$ cat src/rtl/avr_cpu_prefetch_if.sv
// Program-memory and exec-side signals of the AVR instruction prefetch unit.
// master = prefetch unit, slave = memory plus execute stage.
interface avr_cpu_prefetch_if #(
  parameter int PC_WIDTH = 12
);
  logic                pm_req;
  logic [PC_WIDTH-1:0] pm_addr;
  logic                pm_ack;
  logic [15:0]         pm_data;
  logic [15:0]         opcode;
  logic [PC_WIDTH-1:0] opcode_pc;
  logic                opcode_valid;
  logic                hold;
  logic                rjmp_en;
  logic [11:0]         rjmp;

  modport master (
    output pm_req, pm_addr, opcode, opcode_pc, opcode_valid,
    input  pm_ack, pm_data, hold, rjmp_en, rjmp
  );

  modport slave (
    input  pm_req, pm_addr, opcode, opcode_pc, opcode_valid,
    output pm_ack, pm_data, hold, rjmp_en, rjmp
  );
endinterface

$ cat src/rtl/avr_cpu_prefetch.sv
// AVR instruction prefetch queue: DEPTH-entry opcode FIFO with relative-jump flush.
// Define AVR_PREFETCH_BYPASS_EN to forward a completing word straight to exec when the queue is empty.
module avr_cpu_prefetch #(
  parameter int PC_WIDTH = 12,
  parameter int DEPTH    = 2
) (
  input  logic               clk,
  input  logic               rst,
  avr_cpu_prefetch_if.master bus
);
  localparam int AW = (DEPTH > 1) ? $clog2(DEPTH) : 1;
  localparam int CW = AW + 1;
  localparam int OW = (PC_WIDTH > 12) ? PC_WIDTH : 12;

  typedef logic [PC_WIDTH-1:0] pc_t;

  // Offset is sign-extended (or truncated) to the PC width; wrap is modulo 2^PC_WIDTH.
  function automatic pc_t jump_target(input pc_t pc, input logic [11:0] off);
    logic signed [OW-1:0] off_ext;
    off_ext = OW'($signed(off));
    return pc + pc_t'(1) + pc_t'(off_ext);
  endfunction

  logic [15:0]   q_op_q [DEPTH];
  pc_t           q_pc_q [DEPTH];
  logic [AW-1:0] head_q, head_d, tail_q, tail_d;
  logic [CW-1:0] count_q, count_d;
  pc_t           fetch_pc_q, fetch_pc_d;
  pc_t           addr_q, addr_d;
  logic          req_q, req_d;
  logic          discard_q, discard_d;

  logic          q_valid, complete, consume, redirect;
  logic          bypass_vld, push, pop, issue;
  logic          out_valid;
  logic [15:0]   out_op;
  pc_t           out_pc;

  assign q_valid  = (count_q != '0);
  assign complete = req_q && bus.pm_ack;
`ifdef AVR_PREFETCH_BYPASS_EN
  assign bypass_vld = complete && !discard_q && !q_valid;
`else
  assign bypass_vld = 1'b0;
`endif

  always_comb begin
    out_valid = q_valid;
    out_op    = q_valid ? q_op_q[head_q] : 16'h0000;
    out_pc    = q_valid ? q_pc_q[head_q] : '0;
`ifdef AVR_PREFETCH_BYPASS_EN
    if (bypass_vld) begin
      out_valid = 1'b1;
      out_op    = bus.pm_data;
      out_pc    = addr_q;
    end
`endif
  end

  assign consume  = out_valid && !bus.hold;
  assign redirect = consume && bus.rjmp_en;
  // A bypassed word consumed in its arrival cycle never enters the queue.
  assign pop      = consume && !bypass_vld;
  assign push     = complete && !discard_q && !redirect && !(bypass_vld && consume);

  always_comb begin
    head_d  = head_q;
    tail_d  = tail_q;
    count_d = count_q;
    if (redirect) begin
      head_d  = tail_q;
      count_d = '0;
    end else begin
      if (push) tail_d = tail_q + AW'(1);
      if (pop)  head_d = head_q + AW'(1);
      count_d = count_q + CW'(push) - CW'(pop);
    end
  end

  // Issuing only when the post-edge count leaves a free slot reserves room for the reply.
  assign issue = !redirect && (!req_q || complete) && (count_d < CW'(DEPTH));

  always_comb begin
    req_d      = req_q;
    addr_d     = addr_q;
    fetch_pc_d = fetch_pc_q;
    discard_d  = discard_q;
    if (complete) begin
      req_d     = 1'b0;
      discard_d = 1'b0;
    end
    if (redirect) begin
      fetch_pc_d = jump_target(out_pc, bus.rjmp);
      if (req_q && !complete) discard_d = 1'b1;
    end else if (issue) begin
      req_d      = 1'b1;
      addr_d     = fetch_pc_q;
      fetch_pc_d = fetch_pc_q + pc_t'(1);
    end
  end

  always_ff @(posedge clk or negedge rst) begin
    if (!rst) begin
      head_q     <= '0;
      tail_q     <= '0;
      count_q    <= '0;
      fetch_pc_q <= '0;
      addr_q     <= '0;
      req_q      <= 1'b0;
      discard_q  <= 1'b0;
    end else begin
      head_q     <= head_d;
      tail_q     <= tail_d;
      count_q    <= count_d;
      fetch_pc_q <= fetch_pc_d;
      addr_q     <= addr_d;
      req_q      <= req_d;
      discard_q  <= discard_d;
    end
  end

  // Queue storage is data-only; outputs are masked by the count, so it needs no reset.
  always_ff @(posedge clk) begin
    if (push) begin
      q_op_q[tail_q] <= bus.pm_data;
      q_pc_q[tail_q] <= addr_q;
    end
  end

  assign bus.pm_req       = req_q;
  assign bus.pm_addr      = addr_q;
  assign bus.opcode       = out_op;
  assign bus.opcode_pc    = out_pc;
  assign bus.opcode_valid = out_valid;
endmodule

$ cat src/flat_wrapper.sv
// flat-port wrapper written by rule: the top's interface ports become plain ports
module avr_cpu_prefetch_flat 
#(
  parameter int PC_WIDTH = 12,
  parameter int DEPTH    = 2
)
  (clk, rst, bus_pm_req, bus_pm_addr, bus_opcode, bus_opcode_pc, bus_opcode_valid, bus_pm_ack, bus_pm_data, bus_hold, bus_rjmp_en, bus_rjmp);
  avr_cpu_prefetch_if #(.PC_WIDTH(PC_WIDTH)) bus_i ();
  input  logic clk;
  input  logic rst;
  output wire logic [$bits(bus_i.pm_req)-1:0] bus_pm_req;
  output wire logic [$bits(bus_i.pm_addr)-1:0] bus_pm_addr;
  output wire logic [$bits(bus_i.opcode)-1:0] bus_opcode;
  output wire logic [$bits(bus_i.opcode_pc)-1:0] bus_opcode_pc;
  output wire logic [$bits(bus_i.opcode_valid)-1:0] bus_opcode_valid;
  input wire logic [$bits(bus_i.pm_ack)-1:0] bus_pm_ack;
  input wire logic [$bits(bus_i.pm_data)-1:0] bus_pm_data;
  input wire logic [$bits(bus_i.hold)-1:0] bus_hold;
  input wire logic [$bits(bus_i.rjmp_en)-1:0] bus_rjmp_en;
  input wire logic [$bits(bus_i.rjmp)-1:0] bus_rjmp;
  assign bus_pm_req = bus_i.pm_req;
  assign bus_pm_addr = bus_i.pm_addr;
  assign bus_opcode = bus_i.opcode;
  assign bus_opcode_pc = bus_i.opcode_pc;
  assign bus_opcode_valid = bus_i.opcode_valid;
  assign bus_i.pm_ack = bus_pm_ack;
  assign bus_i.pm_data = bus_pm_data;
  assign bus_i.hold = bus_hold;
  assign bus_i.rjmp_en = bus_rjmp_en;
  assign bus_i.rjmp = bus_rjmp;
  avr_cpu_prefetch #(.PC_WIDTH(PC_WIDTH), .DEPTH(DEPTH)) u_core (.clk(clk), .rst(rst), .bus(bus_i));
endmodule
$ cat config.mk
export PLATFORM = asap7
export DESIGN_NAME = avr_cpu_prefetch_flat
export DESIGN_NICKNAME = d
export VERILOG_FILES = /design/src/rtl/avr_cpu_prefetch_if.sv /design/src/rtl/avr_cpu_prefetch.sv /design/src/flat_wrapper.sv
export SDC_FILE = /design/constraint.sdc
export NUM_CORES = 1
export LEC_CHECK = 0
export ABC_CLOCK_PERIOD_IN_PS = 1040
export BUFFER_PORTS_ARGS = -buffer_cell BUFx2_ASAP7_75t_R
export CORE_UTILIZATION = 60
export CORNER = TC
export DETAILED_ROUTE_END_ITERATION = 12
export GPL_ROUTABILITY_DRIVEN = 0
export PLACE_DENSITY = 0.86
export SYNTH_ARGS = -nofsm -noshare
export SYNTH_HDL_FRONTEND = slang
export SYNTH_SLANG_ARGS = --single-unit
$ cat constraint.sdc
# times in ps, capacitances in fF
create_clock -name clk -period 1040 [get_ports clk]
set_input_delay 208 -clock clk [delete_from_list [all_inputs] [get_ports clk]]
set_output_delay 208 -clock clk [all_outputs]
set_load 2 [all_outputs]
# Word level (Yosys, flattened, before mapping)
# Memories as Yosys holds them, arrays and structs flattened.
# Index checks and enable logic that the tools add are counted.
# W data, S select, Z words.
# word_totals
regBits	30
ramBits	56
inputBits	33
out_inout_bits	42
word_cells	52
mem_count	2
# op_classes
add_sub_neg	7
n_lt_le_gt_ge	1
muxes	15
bitwise	1
n_reduce_logical	19
# memory_table
memory	words	width	rd	rd_clocked_by_memory_dff	write_ports	line_no	text
u_core.q_op_q	2	16	1	0	1	avr_cpu_prefetch.sv:24	logic [15:0] q_op_q [DEPTH];
u_core.q_pc_q	2	12	1	0	1	avr_cpu_prefetch.sv:25	pc_t q_pc_q [DEPTH];
# ops
operator	count
$mux W12	3
$add A12 B1 Y12 const B	2
$mux W16	1
$add A12 B12 Y12	1
$mux W1	10
$logic_and A1 B1 Y1	8
$reduce_bool A2 Y1	3
$logic_not A1 Y1	5
$reduce_and A2 Y1	2
$add A1 B1 Y1 const B	2
$add A2 B1 Y2	1
$lt A2 B2 Y1 const B	1
$mux W2	1
$sub A2 B1 Y2	1
$logic_or A1 B1 Y1	1
$not A1 Y1	1

# Longest topological paths before layout
# depth
ltp_word	12
ltp_mapped	12
depth_no_buf	11

# Least setup slack after synthesis
# OpenSTA, ideal clock, no wires.
# synth_path
kind	in2reg
startpoint	input bus_hold
endpoint	register u_core.fetch_pc_q[10]
setup_ps	8.5
arrival_time_ps	499.9
required_time_ps	1031.5
slack_ps	531.6
cell_stages	9
path_buffers	1
cell_sequence	AO21x2 > OA21x2 > OA211x2 > OR4x1 > BUFx6f > AOI211x1 > AND2x2 > XNOR2x2 > OA211x2
# synth_between
elab_chain_len	11
elab_cells_between_ends	13
classes_between	2 x add/sub; 1 x order compare; 2 x mux; 8 x reduce/logical
# synth_lines
item	line_no	text
start: declaration	flat_wrapper.sv:18	input wire logic [$bits(bus_i.hold)-1:0] bus_hold;
$logic_not A1 Y1 *	avr_cpu_prefetch.sv:60	assign consume = out_valid && !bus.hold;
$logic_and A1 B1 Y1 *	avr_cpu_prefetch.sv:60	
$logic_and A1 B1 Y1	avr_cpu_prefetch.sv:61	assign redirect = consume && bus.rjmp_en;
$logic_not A1 Y1	avr_cpu_prefetch.sv:64, avr_cpu_prefetch.sv:81	
$logic_and A1 B1 Y1	avr_cpu_prefetch.sv:64	assign push = complete && !discard_q && !redirect && !(bypass_vld && consume);
$add A2 B1 Y2	avr_cpu_prefetch.sv:76	count_d = count_q + CW'(push) - CW'(pop);
$sub A2 B1 Y2	avr_cpu_prefetch.sv:76	
$mux W2	avr_cpu_prefetch.sv:70	if (redirect) begin
$lt A2 B2 Y1	avr_cpu_prefetch.sv:81	assign issue = !redirect && (!req_q || complete) && (count_d < CW'(DEPTH));
$logic_and A1 B1 Y1	avr_cpu_prefetch.sv:81	
$reduce_bool A2 Y1 (no line)	--	
end signal: assignment	avr_cpu_prefetch.sv:115	fetch_pc_q <= fetch_pc_d;
end: declaration	avr_cpu_prefetch.sv:28	pc_t fetch_pc_q, fetch_pc_d;
# Every way passes the cells marked *; elsewhere a longest branch is shown, timed or not.
# A chain may end at the register's enable or synchronous reset.

# Worst setup path in the final report
# layout_path
startpoint	register u_core.head_q
endpoint	output bus_opcode_pc[0]
# layout_between
elab_chain_len	2
# layout_lines
item	line_no	text
start: declaration	avr_cpu_prefetch.sv:26	logic [AW-1:0] head_q, head_d, tail_q, tail_d;
start signal: assignment	avr_cpu_prefetch.sv:104	head_q <= '0;
start signal: assignment	avr_cpu_prefetch.sv:112	head_q <= head_d;
$mem_v2 Z2 W12	--	
$mux W12	avr_cpu_prefetch.sv:50	out_pc = q_valid ? q_pc_q[head_q] : '0;
end: declaration	flat_wrapper.sv:14	output wire logic [$bits(bus_i.opcode_pc)-1:0] bus_opcode_pc;
# No other way between the ends.

==> load_flow_metrics.sql <==
INSERT INTO impl_metrics (metric_group, metric, value, unit) VALUES
('timing', 'setup_violations', '0', ''),
('detailed_routing', 'm3WireLength', '672', 'um'),
('setup_path', 'worstPathMaxFanout', '56', ''),
('floorplanning', 'fp.dieArea', '162', 'sq um'),
('synth', 'yosys-top-cells-count', '58 x NAND2x1_ASAP7_75t_R, 56 x DFFHQNx1_ASAP7_75t_R, 53 x AO21x1_ASAP7_75t_R, 49 x INVx1_ASAP7_75t_R, 47 x OA21x2_ASAP7_75t_R', ''),
('timing', 'rsz0062_at_grt', 'no', ''),
('layout', 'layoutNonFillerInstCount', '688', ''),
('pwr', 'leakage_power_summed_over_all_cells', '0.0592', 'uW'),
('timing', 'finalClockSkew', '5.90', 'ps'),
('setup_path', 'worst-setup-path-type', 'flop to output port', ''),
('synth', 'synth.yosys.warnings', '1', ''),
('cts', 'worstSkewPairLatency', '67', 'ps'),
('status', 'outcome', 'completed', ''),
('timing', 'layout_min_cycle_time', '567', 'ps'),
('cts', 'tritoncts_num_sinks', '86', ''),
('layout', 'final_design_area_no_fill', '78.1', 'sq um'),
('floorplanning', 'die_width', '12.7', 'um'),
('place', 'dpl.hpwl', '995', 'um'),
('detailed_routing', 'initialDrtViolationCount', '90', ''),
('synth', 'synth.ff_latch_count', '86', ''),
('timing', 'maxSlewHeadroom', '15.2', '%'),
('setup_path', 'setup.worst_path.start_class', 'flop', ''),
('synth', 'yosysTopAreaCell', 'DFFHQNx1_ASAP7_75t_R', ''),
('detailed_routing', 'routed-wl-m4', '144', 'um'),
('floorplanning', 'start_util', '61.5', '%'),
('setup_path', 'critPathMaxStageDelay', '68', 'ps'),
('detailed_routing', 'drt-total-wl', '1.35', 'mm'),
('floorplanning', 'rows', '39', ''),
('cts', 'clkTransAtPathRegs', '29', 'ps'),
('cts', 'cts_setup_buffers', '0', ''),
('place', 'placed_cells_incl_taps', '672', ''),
('floorplanning', 'design.portCount', '75', ''),
('detailed_routing', 'route.detailed.vias_per_inst', '7.15', ''),
('layout', 'fin_nets', '639', ''),
('floorplanning', 'floorplan.die.height', '12.7', 'um'),
('pwr', 'internal_power', '399', 'uW'),
('synth', 'synthTopCellsByArea', 'DFFHQNx1_ASAP7_75t_R 24%, DFFASRHQNx1_ASAP7_75t_R 16%, NAND2x1_ASAP7_75t_R 7.3%', ''),
('synth', 'postSynthAreaPerCell', '0.132', 'sq um'),
('setup_path', 'regToRegSetupSlack', '523', 'ps'),
('setup_path', 'reg2reg_from', 'u_core.head_q$_DFFE_PN0P_', ''),
('cts', 'master_cell_of_the_clock_root_buffer', 'BUFx4_ASAP7_75t_R', ''),
('detailed_routing', 'drc', '0', ''),
('synth', 'synth_top_flop_cell', 'DFFHQNx1_ASAP7_75t_R', ''),
('detailed_routing', 'wirelength_m2', '470', 'um'),
('pwr', 'sw_frac_of_total', '39.1', '%'),
('setup_path', 'worst_path_required', '832', 'ps'),
('cts', 'tritoncts', 'done', ''),
('timing', 'timing.final.hold_violations', '0', ''),
('detailed_routing', 'ant_nets', '0', ''),
('timing', 'setup_slack', '473', 'ps'),
('cts', 'ctsHtreeMaxLevel', '3', ''),
('synth', 'post_synth_num_cell_types', '37', ''),
('detailed_routing', 'detailedRoute.firstPassIterationCount', '3', ''),
('global_route', 'grt_pass1_vias', '4598', ''),
('global_route', 'wire_length_of_the_first_global_routing_pass', '2.14', 'mm'),
('timing', 'tightestPinTransition', '271', 'ps'),
('place', 'detailed_place.area', '75.5', 'sq um'),
('cts', 'clock_path_buffers', '2', ''),
('pwr', 'combPwrFrac', '57.3', '%'),
('setup_path', 'critPathMostFrequentCell', 'AND2x2_ASAP7_75t_R', ''),
('pwr', 'vdd_ir_drop_max', '3.59', 'mV'),
('pwr', 'switching_power', '256', 'uW'),
('hold_path', 'class_of_the_worst_hold_path', 'flop to flop', ''),
('synth', 'yosys.area.top_type_share', '23.6', '%'),
('place', 'dp_slack', '427', 'ps'),
('layout', 'drive_gt1_share', '41.5', '%'),
('synth', 'gate_count_after_technology_mapping', '525', ''),
('synth', 'yosys.cell_count.top_type', 'NAND2x1_ASAP7_75t_R', ''),
('global_route', 'pin_count_of_the_biggest_net_entering_global_routing', '57', ''),
('setup_path', 'setup.worst_path.start', 'u_core.head_q$_DFFE_PN0P_', ''),
('setup_path', 'timing.critical_path.max_delay_family', 'buffers and inverters', '');
==> placed cells by master (no fill, tap or decap), types with 2 or more instances in the layout <==
master                     n
OR3x1_ASAP7_75t_R         21
MAJx2_ASAP7_75t_R          6
BUFx2_ASAP7_75t_R         74
OA21x2_ASAP7_75t_R        47
AOI21x1_ASAP7_75t_R        6
OR2x2_ASAP7_75t_R          6
AO32x1_ASAP7_75t_R         3
AO21x1_ASAP7_75t_R        53
AO31x2_ASAP7_75t_R         3
AND3x1_ASAP7_75t_R         9
XOR2x2_ASAP7_75t_R         8
CKINVDCx5p33_ASAP7_75t_R   2
TIEHIx1_ASAP7_75t_R       30
NAND2x1_ASAP7_75t_R       58
DFFHQNx1_ASAP7_75t_R      56
NOR2x1_ASAP7_75t_R        26
OA211x2_ASAP7_75t_R       29
XNOR2x2_ASAP7_75t_R       20
OR5x1_ASAP7_75t_R          2
INVx1_ASAP7_75t_R         49
DFFASRHQNx1_ASAP7_75t_R   30
AO22x1_ASAP7_75t_R         2
OAI21x1_ASAP7_75t_R        5
BUFx4_ASAP7_75t_R          9
AND2x2_ASAP7_75t_R        38
==> cell families (layout without fill, tap and decap cells) <==
kind of cell               count (synthesis)  count (layout)  synth area share [%]
DFF                                       86              86                  40.0
AOI/OAI and AO/OA                        154             154                  23.6
xor gates and xnor gates                  28              28                  6.48
adders and majority gates                  7               7                  1.43
buffers and inverters                     84             140                  7.13
and+or+nand+nor                          165             165                  21.3
other                                      1              30                0.0631
==> per-layer routing <==
metal | part of all wire (%) | GRT usage (%) | vias up
M7 | 0 | 0 | -
M6 | 0 | 0 | 0
M5 | 4.3 | 3.46 | 0
M4 | 11 | 2.72 | 73
M3 | 50 | 20.4 | 322
M2 | 35 | 22.9 | 2652
M1 | - | - | 1872
==> sequential cells by signal, summed over array words and instances (netlist names) <==
register	count
u_core.q_op_q	32
u_core.q_pc_q	24
u_core.bus.pm_addr	12
u_core.fetch_pc_q	12
u_core.count_q	2
u_core.bus.pm_req	1
u_core.discard_q	1
u_core.head_q	1
u_core.tail_q	1
==> stage by stage <==
| step | total power [uW] | hold WS (ps) | util (%) |
|---|---|---|---|
| global placement | 583 | 59.3 | 67.1 |
| global route | 677 | 60.6 | 69.4 |
| CTS | 655 | 58.4 | 69.4 |
| finish | 654 | 57.7 | 69.4 |
| detailed placement | 588 | 59.5 | 67.1 |
| floorplan | 536 | 56.2 | - |
==> power by group through the flow <==
| stage | combinational (uW) | sequential [uW] | clock, uW |
|---|---|---|---|
| detailed placement | 373 | 215 | 0 |
| finish | 375 | 211 | 68.7 |
| global route | 392 | 214 | 71.5 |
| global placement | 368 | 214 | 0 |
| CTS | 375 | 211 | 68.7 |
| floorplan | 327 | 210 | 0 |
==> area by class of cell <==
class | instances | area, sq um
Inverter | 49 | 2.14
Timing Repair Buffer | 75 | 5.48
Tie cell | 30 | 1.31
Multi-Input combinational cell | 354 | 36.6
Clock inverter | 5 | 1.17
Sequential cell | 86 | 27.7
Tap cell | 78 | 2.27
Clock buffer | 11 | 1.47
Fill cell | 542 | 34.4
==> worst register-to-register path, delay by kind of cell (launching register included) <==
| kind | cells | stage delay, ps |
|---|---|---|
| compound gates | 4 | 125 |
| fa+ha+maj | 3 | 96 |
| buf+inv | 1 | 78 |
| flops | 1 | 66 |
| simple gates | 4 | 146 |
==> path summary, 6_finish.rpt <==
path | endpoint | depth (start not counted)
min in group asynchronous | u_core.fetch_pc_q[2]$_DFFE_PN0P_ | 1
max in group asynchronous | u_core.fetch_pc_q[7]$_DFFE_PN0P_ | 1
max reg2reg | u_core.fetch_pc_q[10]$_DFFE_PN0P_ | 12
max | bus_opcode_pc[0] | 5
min reg2reg | u_core.discard_q$_DFF_PN0_ | 1
min | u_core.discard_q$_DFF_PN0_ | 1
Note: power is estimated with default switching activity, not from simulation.
